The PDK used here is IHP SG13G2 with a modified .lib file: the timing, capacitance and power values were changed, while the .lef, .gds and wire RC files are unchanged. All results below are for the modified .lib, and differ from what the original PDK gives.

==> src/rtl/acc_cpu_ctrl.sv <==
// Fetch/decode/execute sequencer for the 8-bit accumulator CPU.
// Drives ALU op/operand, accumulator write strobe and a shared req/ack memory port.
module acc_cpu_ctrl #(
    parameter int DW = 8
) (
    input  logic          iCLK,
    input  logic          iRST_N,
    input  logic          iRUN,
    input  logic          iACC_Z,
    input  logic [DW-1:0] iMEM_RDATA,
    input  logic          iMEM_ACK,
    output logic [DW-5:0] oMEM_ADDR,
    output logic          oMEM_RD,
    output logic          oMEM_WR,
    output logic [3:0]    oALU_OP,
    output logic [DW-1:0] oOPND,
    output logic          oACC_WE,
    output logic [DW-5:0] oPC,
    output logic          oHALT
);
    localparam int AW = DW - 4;

    localparam logic [3:0] OP_CLA = 4'b0000;
    localparam logic [3:0] OP_COM = 4'b0001;
    localparam logic [3:0] OP_SHR = 4'b0010;
    localparam logic [3:0] OP_CSL = 4'b0011;
    localparam logic [3:0] OP_ADD = 4'b0100;
    localparam logic [3:0] OP_STA = 4'b0101;
    localparam logic [3:0] OP_LDA = 4'b0110;
    localparam logic [3:0] OP_JMP = 4'b0111;
    localparam logic [3:0] OP_BRZ = 4'b1000;
    localparam logic [3:0] OP_HLT = 4'b1111;
    localparam logic [3:0] OP_PASS = 4'b0101;

    typedef enum logic [2:0] {
        S_IDLE,
        S_FETCH,
        S_DECODE,
        S_MEM,
        S_EXEC,
        S_HALT
    } state_t;

    state_t        state, state_nxt;
    logic [DW-1:0] ir;
    logic [AW-1:0] pc, pc_nxt;
    logic          ir_load, opnd_load;
    logic [3:0]    opcode;
    logic [AW-1:0] ir_addr;
    logic          is_store;

    assign opcode   = ir[DW-1:DW-4];
    assign ir_addr  = ir[AW-1:0];
    assign is_store = (opcode == OP_STA);
    assign oPC      = pc;

    always_ff @(posedge iCLK) begin
        if (!iRST_N) begin
            state <= S_IDLE;
            pc    <= '0;
            ir    <= '0;
            oOPND <= '0;
        end else begin
            state <= state_nxt;
            pc    <= pc_nxt;
            if (ir_load)   ir    <= iMEM_RDATA;
            if (opnd_load) oOPND <= iMEM_RDATA;
        end
    end

    always_comb begin
        state_nxt = state;
        pc_nxt    = pc;
        ir_load   = 1'b0;
        opnd_load = 1'b0;
        oMEM_ADDR = '0;
        oMEM_RD   = 1'b0;
        oMEM_WR   = 1'b0;
        oALU_OP   = OP_PASS;
        oACC_WE   = 1'b0;
        oHALT     = 1'b0;
        case (state)
            S_IDLE: begin
                if (iRUN) state_nxt = S_FETCH;
            end
            S_FETCH: begin
                oMEM_RD   = 1'b1;
                oMEM_ADDR = pc;
                if (iMEM_ACK) begin
                    ir_load   = 1'b1;
                    state_nxt = S_DECODE;
                end
            end
            S_DECODE: begin
                pc_nxt = pc + AW'(1);
                case (opcode)
                    OP_ADD, OP_LDA, OP_STA: state_nxt = S_MEM;
                    OP_HLT:                 state_nxt = S_HALT;
                    default:                state_nxt = S_EXEC;
                endcase
            end
            S_MEM: begin
                oMEM_ADDR = ir_addr;
                // Stores hold the ALU in pass-through so oZ presents the accumulator as write data.
                if (is_store) oMEM_WR = 1'b1;
                else          oMEM_RD = 1'b1;
                if (iMEM_ACK) begin
                    if (is_store) begin
                        state_nxt = S_FETCH;
                    end else begin
                        opnd_load = 1'b1;
                        state_nxt = S_EXEC;
                    end
                end
            end
            S_EXEC: begin
                oALU_OP   = opcode;
                state_nxt = S_FETCH;
                case (opcode)
                    OP_CLA, OP_COM, OP_SHR, OP_CSL, OP_ADD, OP_LDA: oACC_WE = 1'b1;
                    OP_JMP: pc_nxt = ir_addr;
                    OP_BRZ: if (iACC_Z) pc_nxt = ir_addr;
                    default: ;
                endcase
            end
            S_HALT: begin
                oHALT = 1'b1;
            end
            default: state_nxt = S_IDLE;
        endcase
    end

endmodule

==> config.mk <==
export PLATFORM = ihp-sg13g2
export DESIGN_NAME = acc_cpu_ctrl
export DESIGN_NICKNAME = d
export VERILOG_FILES = /design/src/rtl/acc_cpu_ctrl.sv
export SDC_FILE = /design/constraint.sdc
export NUM_CORES = 1
export LEC_CHECK = 0
export ABC_CLOCK_PERIOD_IN_PS = 2730
export BUFFER_PORTS_ARGS = -buffer_cell sg13g2_buf_2
export CAP_MARGIN = 20
export CELL_PAD_IN_SITES_DETAIL_PLACEMENT = 0
export CELL_PAD_IN_SITES_GLOBAL_PLACEMENT = 1
export CORE_MARGIN = 30
export CORE_UTILIZATION = 40
export CTS_BUF_LIST = sg13g2_buf_4 sg13g2_buf_8 sg13g2_buf_16
export DETAILED_ROUTE_END_ITERATION = 8
export LIB_FILES = /design/modified/sg13g2_stdcell_typ_1p20V_25C.lib
export PLACE_DENSITY_LB_ADDON = 0.1
export REMOVE_ABC_BUFFERS = 1
export SLEW_MARGIN = 20
export SYNTH_ARGS = -nofsm -noshare
export SYNTH_HDL_FRONTEND = slang
export SYNTH_SLANG_ARGS = --single-unit
==> constraint.sdc <==
create_clock -name iCLK -period 2.73 [get_ports iCLK]
set_clock_uncertainty 0.2 [all_clocks]
set_input_delay 0.4095 -clock iCLK [delete_from_list [all_inputs] [get_ports iCLK]]
set_output_delay 0.4095 -clock iCLK [all_outputs]
set_load 0.05 [all_outputs]
==> ihp-sg13g2_excerpts/config.mk <==
# From ihp-sg13g2/config.mk (excerpt)
# The design's config.mk overrides what is set with ?=.
export DONT_USE_CELLS += \
sg13g2_lgcp_1 \
sg13g2_sighold \
sg13g2_slgcp_1 \
sg13g2_dfrbp_2
export IO_PLACER_V ?= Metal2
export IO_PLACER_H ?= Metal3
export CORE_MARGIN ?= 17.5
export PLACE_DENSITY ?= 0.65
export MIN_ROUTING_LAYER    ?= Metal2
export MAX_ROUTING_LAYER    ?= Metal5
==> ihp-sg13g2_excerpts/tech.lef <==
# From ihp-sg13g2/lef/sg13g2_tech.lef (excerpt)
LAYER Metal2
  TYPE ROUTING ;
  DIRECTION VERTICAL ;
  PITCH 0.48 ;
  WIDTH 0.20 ;
END Metal2
LAYER Metal3
  TYPE ROUTING ;
  DIRECTION HORIZONTAL ;
  PITCH 0.42 ;
  WIDTH 0.20 ;
END Metal3
LAYER Metal4
  TYPE ROUTING ;
  DIRECTION VERTICAL ;
  PITCH 0.48 ;
  WIDTH 0.20 ;
END Metal4
LAYER Metal5
  TYPE ROUTING ;
  DIRECTION HORIZONTAL ;
  PITCH 0.42 ;
  WIDTH 0.20 ;
END Metal5
# From ihp-sg13g2/lef/sg13g2_stdcell.lef (excerpt)
SITE CoreSite
  CLASS CORE ;
  SIZE 0.48 BY 3.78 ;
END CoreSite
==> ihp-sg13g2_excerpts/setRC.tcl <==
# From ihp-sg13g2/setRC.tcl (excerpt)
# Resistance in kohm and capacitance in pF, per um of wire. Final timing uses extracted values instead.
set_layer_rc -layer Metal2 -resistance 2.53519E-03 -capacitance 1.69121E-04
set_layer_rc -layer Metal3 -resistance 1.54329E-03 -capacitance 1.82832E-04
set_layer_rc -layer Metal4 -resistance 6.31424E-04 -capacitance 1.66454E-04
set_layer_rc -layer Metal5 -resistance 6.84051E-04 -capacitance 8.57431E-05
set_wire_rc -signal -resistance 2.07259E-03 -capacitance 1.73072E-04
set_wire_rc -clock -resistance 2.48603E-03 -capacitance 1.44812E-04
==> ihp-sg13g2_excerpts/modified/cells.lib <==
/* modified .lib (not the original values) */
/* An excerpt, not the whole library; the values are the modified ones that the flow read. It holds,
   for a selection of cell families, the type with the most instances after synthesis of run 1. Some
   cells of the worst setup path after synthesis of run 1 are included. Some of that path's arcs
   have their delay table, with only the index points near the path's slews and loads. Further
   tables are examples, with their first few index points only. Other cells, attributes and tables
   are omitted. */
/* /design/modified/sg13g2_stdcell_typ_1p20V_25C.lib (modified) */
library (sg13g2_stdcell_typ_1p20V_25C) {
  delay_model : table_lookup;
  capacitive_load_unit (1,pf);
  leakage_power_unit : "1pW";
  time_unit : "1ns";
  voltage_unit : "1V";
  input_threshold_pct_fall : 50;
  input_threshold_pct_rise : 50;
  nom_voltage : 1.2;
  output_threshold_pct_fall : 50;
  output_threshold_pct_rise : 50;
  slew_lower_threshold_pct_fall : 20;
  slew_lower_threshold_pct_rise : 20;
  slew_upper_threshold_pct_fall : 80;
  slew_upper_threshold_pct_rise : 80;
  power_lut_template (POWER_7x7ds1) {
    variable_1 : input_transition_time;
    variable_2 : total_output_net_capacitance;
  }
  lu_table_template (TIMING_DELAY_7x7ds1) {
    variable_1 : input_net_transition;
    variable_2 : total_output_net_capacitance;
  }
  power_lut_template (passive_POWER_7x1ds1) {
    variable_1 : input_transition_time;
  }
  cell (sg13g2_a21oi_1) {
    area : 9.072;
    cell_leakage_power : 239.257;
    pin (Y) {
      direction : "output";
      function : "!((A1*A2)+B1)";
      timing () {
        related_pin : "A1";
        timing_sense : negative_unate;
        timing_type : combinational;
        cell_rise (TIMING_DELAY_7x7ds1) {
          index_1 ("0.0186, 0.0966");
          index_2 ("0.001, 0.0234, 0.039");
          values ( \
            "0.0445647, 0.169768, 0.255299", \
            "0.0690154, 0.200604, 0.286538" \
          );
        }
      }
      internal_power () {
        related_pin : "B1";
        rise_power (POWER_7x7ds1) {
          index_1 ("0.0186, 0.0966");
          index_2 ("0.001, 0.0234, 0.039");
          values ( \
            "0.00143311, 0.00171904, 0.00169266", \
            "0.00139512, 0.00156001, 0.0015907" \
          );
        }
      }
    }
    pin (A1) {
      direction : "input";
      capacitance : 0.00286322;
    }
    pin (A2) {
      direction : "input";
      capacitance : 0.00289702;
    }
    pin (B1) {
      direction : "input";
      capacitance : 0.00273438;
    }
  }
  cell (sg13g2_and2_1) {
    area : 9.072;
    cell_leakage_power : 334.392;
    pin (X) {
      direction : "output";
      function : "(A*B)";
      timing () {
        related_pin : "B";
        timing_sense : positive_unate;
        timing_type : combinational;
        cell_rise (TIMING_DELAY_7x7ds1) {
          index_1 ("0.0186, 0.0966");
          index_2 ("0.001, 0.0234, 0.039");
          values ( \
            "0.0864546, 0.170443, 0.223622", \
            "0.124174, 0.209125, 0.262373" \
          );
        }
      }
    }
    pin (A) {
      direction : "input";
      capacitance : 0.00213575;
    }
    pin (B) {
      direction : "input";
      capacitance : 0.00213034;
    }
  }
  cell (sg13g2_buf_2) {
    area : 9.072;
    cell_leakage_power : 344.935;
    pin (X) {
      direction : "output";
      function : "A";
    }
    pin (A) {
      direction : "input";
      capacitance : 0.00201683;
    }
  }
  cell (sg13g2_buf_8) {
    area : 23.5872;
    pin (X) {
      direction : "output";
      function : "A";
      timing () {
        related_pin : "A";
        timing_sense : positive_unate;
        timing_type : combinational;
        cell_rise (TIMING_DELAY_7x7ds1) {
          index_1 ("0.0186, 0.0966, 0.174");
          index_2 ("0.001, 0.1872");
          values ( \
            "0.0838056, 0.193066", \
            "0.140518, 0.251543", \
            "0.177414, 0.291384" \
          );
        }
      }
    }
    pin (A) {
      direction : "input";
      capacitance : 0.00659565;
    }
  }
  cell (sg13g2_dfrbpq_1) {
    area : 48.9888;
    cell_leakage_power : 1092.5;
    pin (Q) {
      direction : "output";
      function : "IQ";
      timing () {
        related_pin : "CLK";
        timing_sense : non_unate;
        timing_type : rising_edge;
        cell_rise (TIMING_DELAY_7x7ds1) {
          index_1 ("0.0186, 0.0966");
          index_2 ("0.001, 0.0234");
          values ( \
            "0.201642, 0.285807", \
            "0.250109, 0.335016" \
          );
        }
      }
    }
    pin (CLK) {
      direction : "input";
      capacitance : 0.00304665;
      internal_power () {
        rise_power (passive_POWER_7x1ds1) {
          index_1 ("0.0186, 0.0966, 0.174");
          values ( \
            "0.00718042, 0.00692933, 0.00694648" \
          );
        }
      }
    }
    pin (D) {
      direction : "input";
      capacitance : 0.00156158;
    }
    pin (RESET_B) {
      direction : "input";
      capacitance : 0.00559533;
    }
    ff (IQ,IQN) {
      clear : "RESET_B'";
      clocked_on : "CLK";
      next_state : "D";
    }
  }
  cell (sg13g2_inv_1) {
    area : 5.4432;
    cell_leakage_power : 137.977;
    pin (Y) {
      direction : "output";
      function : "!(A)";
      timing () {
        related_pin : "A";
        timing_sense : negative_unate;
        timing_type : combinational;
        cell_rise (TIMING_DELAY_7x7ds1) {
          index_1 ("0.0186, 0.0966, 0.174");
          index_2 ("0.001, 0.0234, 0.039");
          values ( \
            "0.0335205, 0.138382, 0.208863", \
            "0.0649284, 0.207628, 0.280917", \
            "0.0806187, 0.262479, 0.344316" \
          );
        }
      }
    }
    pin (A) {
      direction : "input";
      capacitance : 0.00306817;
    }
  }
  cell (sg13g2_mux2_1) {
    area : 18.144;
    cell_leakage_power : 608.457;
    pin (X) {
      direction : "output";
      function : "(!S*A0)+(S*A1)";
      timing () {
        related_pin : "A0";
        timing_sense : positive_unate;
        timing_type : combinational;
        cell_rise (TIMING_DELAY_7x7ds1) {
          index_1 ("0.0186, 0.0966");
          index_2 ("0.001, 0.0234, 0.039");
          values ( \
            "0.0793178, 0.150218, 0.194784", \
            "0.114972, 0.186207, 0.23087" \
          );
        }
      }
    }
    pin (A0) {
      direction : "input";
      capacitance : 0.00230786;
    }
    pin (A1) {
      direction : "input";
      capacitance : 0.00239423;
    }
    pin (S) {
      direction : "input";
      capacitance : 0.00419176;
    }
  }
  cell (sg13g2_nand2_1) {
    area : 7.2576;
    cell_leakage_power : 116.181;
    pin (Y) {
      direction : "output";
      function : "!(A*B)";
      internal_power () {
        related_pin : "B";
        rise_power (POWER_7x7ds1) {
          index_1 ("0.0186, 0.0966, 0.174");
          index_2 ("0.001, 0.0234");
          values ( \
            "0.00120843, 0.00129983", \
            "0.00111393, 0.0012155", \
            "0.001186, 0.0011773" \
          );
        }
      }
    }
    pin (A) {
      direction : "input";
      capacitance : 0.00227988;
    }
    pin (B) {
      direction : "input";
      capacitance : 0.00235271;
    }
  }
  cell (sg13g2_nand2b_1) {
    area : 9.072;
    pin (Y) {
      direction : "output";
      function : "!(!A_N*B)";
      timing () {
        related_pin : "B";
        timing_sense : negative_unate;
        timing_type : combinational;
        cell_fall (TIMING_DELAY_7x7ds1) {
          index_1 ("0.0186, 0.0966, 0.174");
          index_2 ("0.039, 0.0648");
          values ( \
            "0.225931, 0.347361", \
            "0.267774, 0.389706", \
            "0.306987, 0.430629" \
          );
        }
      }
    }
    pin (A_N) {
      direction : "input";
      capacitance : 0.00177132;
    }
    pin (B) {
      direction : "input";
      capacitance : 0.00239004;
    }
  }
  cell (sg13g2_nor2_1) {
    area : 7.2576;
    cell_leakage_power : 219.747;
    pin (Y) {
      direction : "output";
      function : "!(A+B)";
    }
    pin (A) {
      direction : "input";
      capacitance : 0.00282783;
    }
    pin (B) {
      direction : "input";
      capacitance : 0.00271473;
    }
  }
  cell (sg13g2_nor2b_2) {
    area : 12.7008;
    pin (Y) {
      direction : "output";
      function : "!(A+!B_N)";
      timing () {
        related_pin : "B_N";
        timing_sense : positive_unate;
        timing_type : combinational;
        cell_rise (TIMING_DELAY_7x7ds1) {
          index_1 ("0.0186, 0.0966, 0.174");
          index_2 ("0.001, 0.0468, 0.078");
          values ( \
            "0.0801284, 0.218262, 0.309856", \
            "0.118916, 0.25717, 0.349054", \
            "0.144667, 0.283729, 0.375578" \
          );
        }
      }
    }
    pin (A) {
      direction : "input";
      capacitance : 0.00527463;
    }
    pin (B_N) {
      direction : "input";
      capacitance : 0.00249284;
    }
  }
  cell (sg13g2_o21ai_1) {
    area : 9.072;
    cell_leakage_power : 282.407;
    pin (Y) {
      direction : "output";
      function : "!((A1+A2)*B1)";
      timing () {
        related_pin : "A1";
        timing_sense : negative_unate;
        timing_type : combinational;
        cell_rise (TIMING_DELAY_7x7ds1) {
          index_1 ("0.0186, 0.0966");
          index_2 ("0.001, 0.0234");
          values ( \
            "0.110957, 0.371221", \
            "0.158278, 0.425013" \
          );
        }
      }
    }
    pin (A1) {
      direction : "input";
      capacitance : 0.00306811;
    }
    pin (A2) {
      direction : "input";
      capacitance : 0.00303995;
    }
    pin (B1) {
      direction : "input";
      capacitance : 0.00292076;
    }
  }
  cell (sg13g2_or2_1) {
    area : 9.072;
    cell_leakage_power : 172.343;
    pin (X) {
      direction : "output";
      function : "(A+B)";
      timing () {
        related_pin : "A";
        timing_sense : positive_unate;
        timing_type : combinational;
        cell_rise (TIMING_DELAY_7x7ds1) {
          index_1 ("0.0186, 0.0966, 0.174");
          index_2 ("0.001, 0.0234, 0.039");
          values ( \
            "0.079477, 0.172501, 0.233741", \
            "0.131878, 0.225639, 0.286955", \
            "0.165671, 0.260658, 0.321916" \
          );
        }
      }
    }
    pin (A) {
      direction : "input";
      capacitance : 0.00232062;
    }
    pin (B) {
      direction : "input";
      capacitance : 0.00215929;
    }
  }
  cell (sg13g2_tiehi) {
    area : 7.2576;
    cell_leakage_power : 118.455;
    pin (L_HI) {
      direction : "output";
      function : "1";
    }
  }
}
(results with the modified .lib)
Cells and area after synthesis of run 1, for the excerpt's cell types.
Instances and area: nand2_1 (number 27, area of all instances 196.0 um^2); dfrbpq_1 (number 23, area of all instances 1126.7 um^2); a21oi_1 (number 21, area of all instances 190.5 um^2); and2_1 (number 17, area of all instances 154.2 um^2); nand2b_1 (number 11, area of all instances 99.8 um^2); mux2_1 (number 9, area of all instances 163.3 um^2); nor2_1 (number 9, area of all instances 65.3 um^2); o21ai_1 (number 7, area of all instances 63.5 um^2); inv_1 (number 7, area of all instances 38.1 um^2); buf_2 (number 4, area of all instances 36.3 um^2); buf_8 (number 3, area of all instances 70.8 um^2); or2_1 (number 2, area of all instances 18.1 um^2); nor2b_2 (number 1, area of all instances 12.7 um^2); tiehi (number 1, area of all instances 7.3 um^2); types not in the excerpt (12) (number 24, area of all instances 266.6 um^2); total (number 166, area of all instances 2509.2 um^2).

Worst setup path after synthesis of run 1, arc by arc. No wires, ideal clock.

Path type: reg2out. Clock arrival at the launching flip-flop: 0.0000 ns.

Arc by arc: dfrbpq_1 (arc CLK->Q, transitions rise->rise, input transition 0.0000 ns, fanout 1, load 0.0067 pF, cell delay 0.2115 ns, output arrival 0.2115 ns); buf_8 (arc A->X, transitions rise->rise, input transition 0.0504 ns, fanout 8, load 0.0203 pF, cell delay 0.1183 ns, output arrival 0.3298 ns); nor2b_2 (arc B_N->Y, transitions rise->rise, input transition 0.0377 ns, fanout 4, load 0.0102 pF, cell delay 0.1174 ns, output arrival 0.4472 ns); and2_1 (arc B->X, transitions rise->rise, input transition 0.0693 ns, fanout 1, load 0.0067 pF, cell delay 0.1325 ns, output arrival 0.5797 ns); buf_8 (arc A->X, transitions rise->rise, input transition 0.0539 ns, fanout 10, load 0.0240 pF, cell delay 0.1231 ns, output arrival 0.7028 ns); nand2b_1 (arc B->Y, transitions rise->fall, input transition 0.0406 ns, fanout 1, load 0.0500 pF, cell delay 0.2896 ns, output arrival 0.9924 ns).

Data arrival time: 0.9924 ns. Required time: 2.1205 ns. Slack: 1.1281 ns.

(results with the modified .lib)
==> flow_summary_export.csv, run 1 <==
group,metric,value,unit
status,outcome,"finished, final reports clean",
logic_synthesis,syn_inst,166,
global_route,antenna_found_initial,0,
drt,drt_iter0_markers,59,
timing,final-setup-viol-count,0,
timing,drv_fanout,0,
place,place_hpwl,4300,um
final_layout,final_area,3000,sq um
timing,slew_headroom,0.822,
power,leakagePower,0.395,uW
worst_hold_path,hold_path_class,"primary input to register",
drt,metal2_length,2780,um
worst_setup_path,crit_start,"state[0]",
drt,viasPerCell,5.37,
floorplanning,die_x,139,um
worst_setup_path,worst_setup_path_start_kind,"register",
drt,drc_errors,0,
timing,fin_crit_sh,0.829,
worst_setup_path,path_buf_inv,3,
worst_setup_path,required,2.12,ns
clocking,h-tree-depth,2,
clocking,path_clk_slew,0.07,ns
logic_synthesis,synthFlopType,"dfrbpq_1",
global_route,grt.overflow.total,0,
timing,report.final.slew_viol_count,0,
logic_synthesis,syn_area,2510,sq um
drt,routed-wl-metal4,212,um
drt,dr.pass1.iters,4,
worst_setup_path,worstSetupEndpointType,"output pin",
clocking,numCtsBuffers,5,
place,numPortBuffers,36,
place,globalplace.congestion,0.490,
global_route,grt_pass1_wl,7960,um
worst_setup_path,r2r_start,"state[1]",
worst_setup_path,cpMostUsedCell,"and2_1",
clocking,root_buffer,"buf_4",
floorplanning,dieArea,19400,sq um
clocking,cts_sinks,23,
final_layout,area_growth,19.7,%
timing,grt_setup_unrepaired,"false",
logic_synthesis,ys_seq_area_frac,0.449,
global_route,gr-usage-all-layers,0.0373,
logic_synthesis,ys_types,26,
drt,wl_metal3,2270,um
timing,fmax,442,MHz
drt,vias,1225,
clocking,clock_path_buffers,2,
clocking,cts_hold_buffers,0,
drt,wirelength,5270,um
timing,final_hold_viol_count,0,
floorplanning,io_pins,37,
global_route,grt_start_max_net_pins,9,
clocking,cts.repair.resized,0,
power,ir_worst_vdd,0.00229,V
floorplanning,start_util,0.422,
worst_setup_path,worstSetupPathType,"register to output pin",
logic_synthesis,avgSynthCellArea,15.1,sq um
logic_synthesis,synth.ff_latch_count,23,
clocking,cts_tree,"built",
worst_setup_path,crit_path_max_incr_delay,0.31,ns
worst_setup_path,cp_cell_sequence,"inv_1 > and2_1 > buf_1 > and2_1 > buf_2",
final_layout,final_nets,242,
final_layout,layout_commonest_cell,"buf_2",
drt,wire_per_inst,23.1,um
timing,fin_setup_tns,0,ns
final_layout,layout_common_cells,"36 x buf_2, 27 x nand2_1, 23 x dfrbpq_1, 23 x tiehi, 21 x a21oi_1",
worst_setup_path,critPathArrivalTime,1.65,ns
floorplanning,coreArea,5950,sq um
timing,worstMarginPinSlew,0.447,ns
worst_setup_path,cp_top_family,"buffers and inverters",
flow_run,drv_cap,0,
floorplanning,rows,20,
final_layout,drive_above_1_share,0.193,
drt,ant_nets,0,
floorplanning,tap_cells,0,
timing,holdWs,0.129,ns
clocking,insertion_delay,0.30,ns
worst_setup_path,critical_path.slowest_cell,"dfrbpq_1",
clocking,postCtsSetupBuffers,0,
floorplanning,die_h,139,um
logic_synthesis,ys_warn_count,1,
power,power.density,167,nW/um^2
timing,fin_crit,2.26,ns
worst_hold_path,hp-start,"iMEM_RDATA[0]",
place,dpl_cell_area,2920,sq um
global_route,grt_pass1_vias,1230,
final_layout,antenna_cells,0,
worst_setup_path,crit_fanout,7,
## area by class of cell
type | instances | area, sq um
multi-input cells | 126 | 1220
tie cells | 23 | 167
clock inverters | 1 | 5.44
clock buffers | 5 | 72.6
inverters | 7 | 38.1
flip-flops and latches | 23 | 1130
repair buffers | 43 | 377
fillers | 366 | 2950
## tightest hold or removal path, cell delays in order
cell and delay [ns]:
buf_2 0.10, nand2_2 0.03, a21oi_1 0.05
## cell usage after synthesis, drive strengths merged, types with 2 or more instances
cell     n  area (sq um)
or2      2          18.1
a221oi   2          29.0
nor2b    4          39.9
a22oi    3          32.5
a21o     3          38.1
dfrbpq  23          1130
buf      9           122
nand3    3          27.2
nand2b  11          99.8
mux2     9           163
nand2   28           207
nor4     4          54.4
o21ai    7          63.5
inv      7          38.1
a21oi   21           191
and2    17           154
nor2     9          65.3
## worst paths after layout
path	cells after the start	slack [ns]	to
setup reg to reg	6	0.86	oOPND[1]
hold reg to reg	2	0.18	oOPND[2]
hold / removal	3	0.13	oOPND[0]
setup / recovery	5	0.47	oALU_OP[3]
## cells by family (layout without fill, tap and decap cells)
| kind of cell | count (synthesis) | count (layout) | share of synthesized area |
|---|---|---|---|
| buffers and inverters | 16 | 56 | 0.0636 |
| AOI/OAI and AO/OA | 36 | 36 | 0.141 |
| muxes | 9 | 9 | 0.0651 |
| DFF | 23 | 23 | 0.449 |
| and+or+nand+nor | 81 | 81 | 0.278 |
| other | 1 | 23 | 0.00289 |
## per-stage QoR
step	utilization	power (uW)	setup WS (ns)	std cells
2_1_floorplan	-	364	1.09	179
3_3_place_gp	0.491	386	0.871	222
6_report	0.505	500	0.466	228
5_1_grt	0.505	528	0.348	228
3_5_place_dp	0.491	388	0.829	222
4_1_cts	0.505	507	0.462	228
## registers in the layout, summed over array words and instances (netlist names)
signal	cells
state	3
ir	8
oOPND	8
oPC	4
## power by group
group	internal [uW]	total, uW	switching (uW)
Combinational	24.2	69.3	45.1
Clock	43.6	119	74.9
Sequential	304	312	8.60
## routing by layer
layer / vias up / share of wire / global-route usage
Metal3: 36 / 0.43 / 0.0616
Metal4: 2 / 0.040 / 0
Metal5: - / 0.00038 / 0
Metal2: 511 / 0.53 / 0.0909
Metal1: 676 / - / -
Power figures use the tool's default switching activity.
==> run 2: changes to the inputs <==
ABC_CLOCK_PERIOD_IN_PS = 2200   (was 2730)
clock period = 2.2 ns   (was 2.73 ns; I/O delays follow)
(results with the modified .lib)
==> flow_summary_export.csv, run 2 (same netlist as run 1, synthesis figures left out) <==
group,metric,value,unit
drt,drt_iter0_markers,130,
worst_setup_path,rrSetupSlack,0.38,ns
worst_hold_path,hold_end,"oOPND[0]",
clocking,cts_sinks,23,
drt,drc_errors,0,
floorplanning,coreArea,5950,sq um
power,power.density,207,nW/um^2
drt,dr.pass1.iters,4,
floorplanning,die_x,139,um
worst_setup_path,r2r_start,"state[1]",
power,ir_worst_vdd,0.00340,V
worst_setup_path,required,1.67,ns
worst_setup_path,crit_start,"state[2]",
worst_setup_path,reg2regPathDepth,6,
global_route,grt.overflow.total,0,
global_route,gr-usage-all-layers,0.0395,
drt,ant_nets,0,
global_route,grt_pass1_vias,1271,
timing,setup_slack,0.243,ns
clocking,postCtsSetupBuffers,0,
timing,final_hold_viol_count,0,
final_layout,layout_common_cells,"37 x buf_2, 27 x nand2_1, 23 x dfrbpq_1, 23 x tiehi, 21 x a21oi_1",
clocking,insertion_delay,0.30,ns
timing,report.final.slew_viol_count,0,
final_layout,drive_above_1_share,0.197,
final_layout,final_area,3000,sq um
final_layout,final_nets,242,
worst_setup_path,worstSetupEndpointType,"output pin",
timing,drv_fanout,0,
worst_setup_path,worstSetupPathType,"register to output pin",
place,dpl_cell_area,2930,sq um
clocking,clock_path_buffers,2,
final_layout,multi_input_area,1220,sq um
final_layout,utilization,0.505,
clocking,root_buffer,"buf_4",
floorplanning,die_h,139,um
worst_setup_path,crit_fanout,8,
timing,worstMarginPinSlew,0.453,ns
place,numPortBuffers,36,
clocking,cts_hold_buffers,0,
global_route,antenna_found_initial,0,
final_layout,antenna_cells,0,
place,globalplace.congestion,0.493,
floorplanning,tap_cells,0,
place,place_hpwl,4500,um
drt,wirelength,5470,um
worst_hold_path,hp-start,"iMEM_RDATA[0]",
worst_setup_path,critPathArrivalTime,1.43,ns
worst_setup_path,r2r-end,"oOPND[6]",
place,pre_cts_ws,0.420,ns
timing,fin_setup_tns,0,ns
clocking,path_clk_slew,0.07,ns
final_layout,area_growth,19.7,%
power,leakagePower,0.390,uW
drt,viasPerCell,5.33,
worst_hold_path,hold_depth,3,
floorplanning,dieArea,19400,sq um
worst_hold_path,hold_path_class,"primary input to register",
final_layout,layout_commonest_cell,"buf_2",
timing,final-setup-viol-count,0,
drt,wire_per_inst,24.0,um
clocking,cts.repair.resized,0,
worst_setup_path,worst_setup_path_start_kind,"register",
timing,fmax,511,MHz
clocking,h-tree-depth,2,
status,outcome,"finished, final reports clean",
floorplanning,rows,20,
clocking,numCtsBuffers,5,
final_layout,seqCellArea,1130,sq um
floorplanning,start_util,0.422,
clocking,cts_tree,"built",
timing,slew_headroom,0.820,
timing,fin_crit,1.96,ns
global_route,grt_pass1_wl,8420,um
global_route,grt_start_max_net_pins,9,
timing,grt_setup_unrepaired,"false",
final_layout,nFillCells,384,
flow_run,drv_cap,0,
floorplanning,io_pins,37,
timing,fin_crit_sh,0.890,
drt,vias,1215,
==> run 2: how the worst max path moves through the flow <==
stage | depth (start not counted) | slack [ns] | end
global route | 5 | 0.11 | oMEM_WR
global placement | 6 | 0.46 | oOPND[5]
finish | 4 | 0.24 | oALU_OP[1]
CTS | 4 | 0.22 | oALU_OP[1]
floorplan | 3 | 0.64 | oALU_OP[2]
detailed placement | 6 | 0.42 | oOPND[6]
==> run 2: power by group <==
part | internal, uW | total (uW) | switching, uW
Clock | 54.2 | 149 | 95.0
Sequential | 376 | 387 | 10.1
Combinational | 30.2 | 87.1 | 56.8
==> run 2: through the flow <==
| stage | hold WS [ns] | power [uW] | cells |
|---|---|---|---|
| global placement | 0.155 | 480 | 222 |
| finish | 0.0449 | 623 | 228 |
| floorplan | 0.188 | 452 | 179 |
| global route | 0.0320 | 657 | 228 |
| CTS | 0.0388 | 631 | 228 |
| detailed placement | 0.159 | 481 | 222 |
==> run 2: worst max-delay path, stage by stage (launching register included) <==
cell and delay (ns):
dfrbpq_1 0.35, nor2b_2 0.18, and2_1 0.22, and2_1 0.15, buf_2 0.22
==> run 2: area by class of cell <==
class	instances	share of cell area
inverters	7	0.0127
flip-flops and latches	23	0.375
repair buffers	43	0.126
clock inverters	1	0.00181
tie cells	23	0.0556
clock buffers	5	0.0242
multi-input cells	126	0.405
==> run 2: routing by layer <==
metal	vias up	GRT usage	wire [um]
Metal3	14	0.0612	2360
Metal5	-	0	0
Metal4	0	0.000465	70
Metal2	525	0.101	3040
Metal1	676	-	-
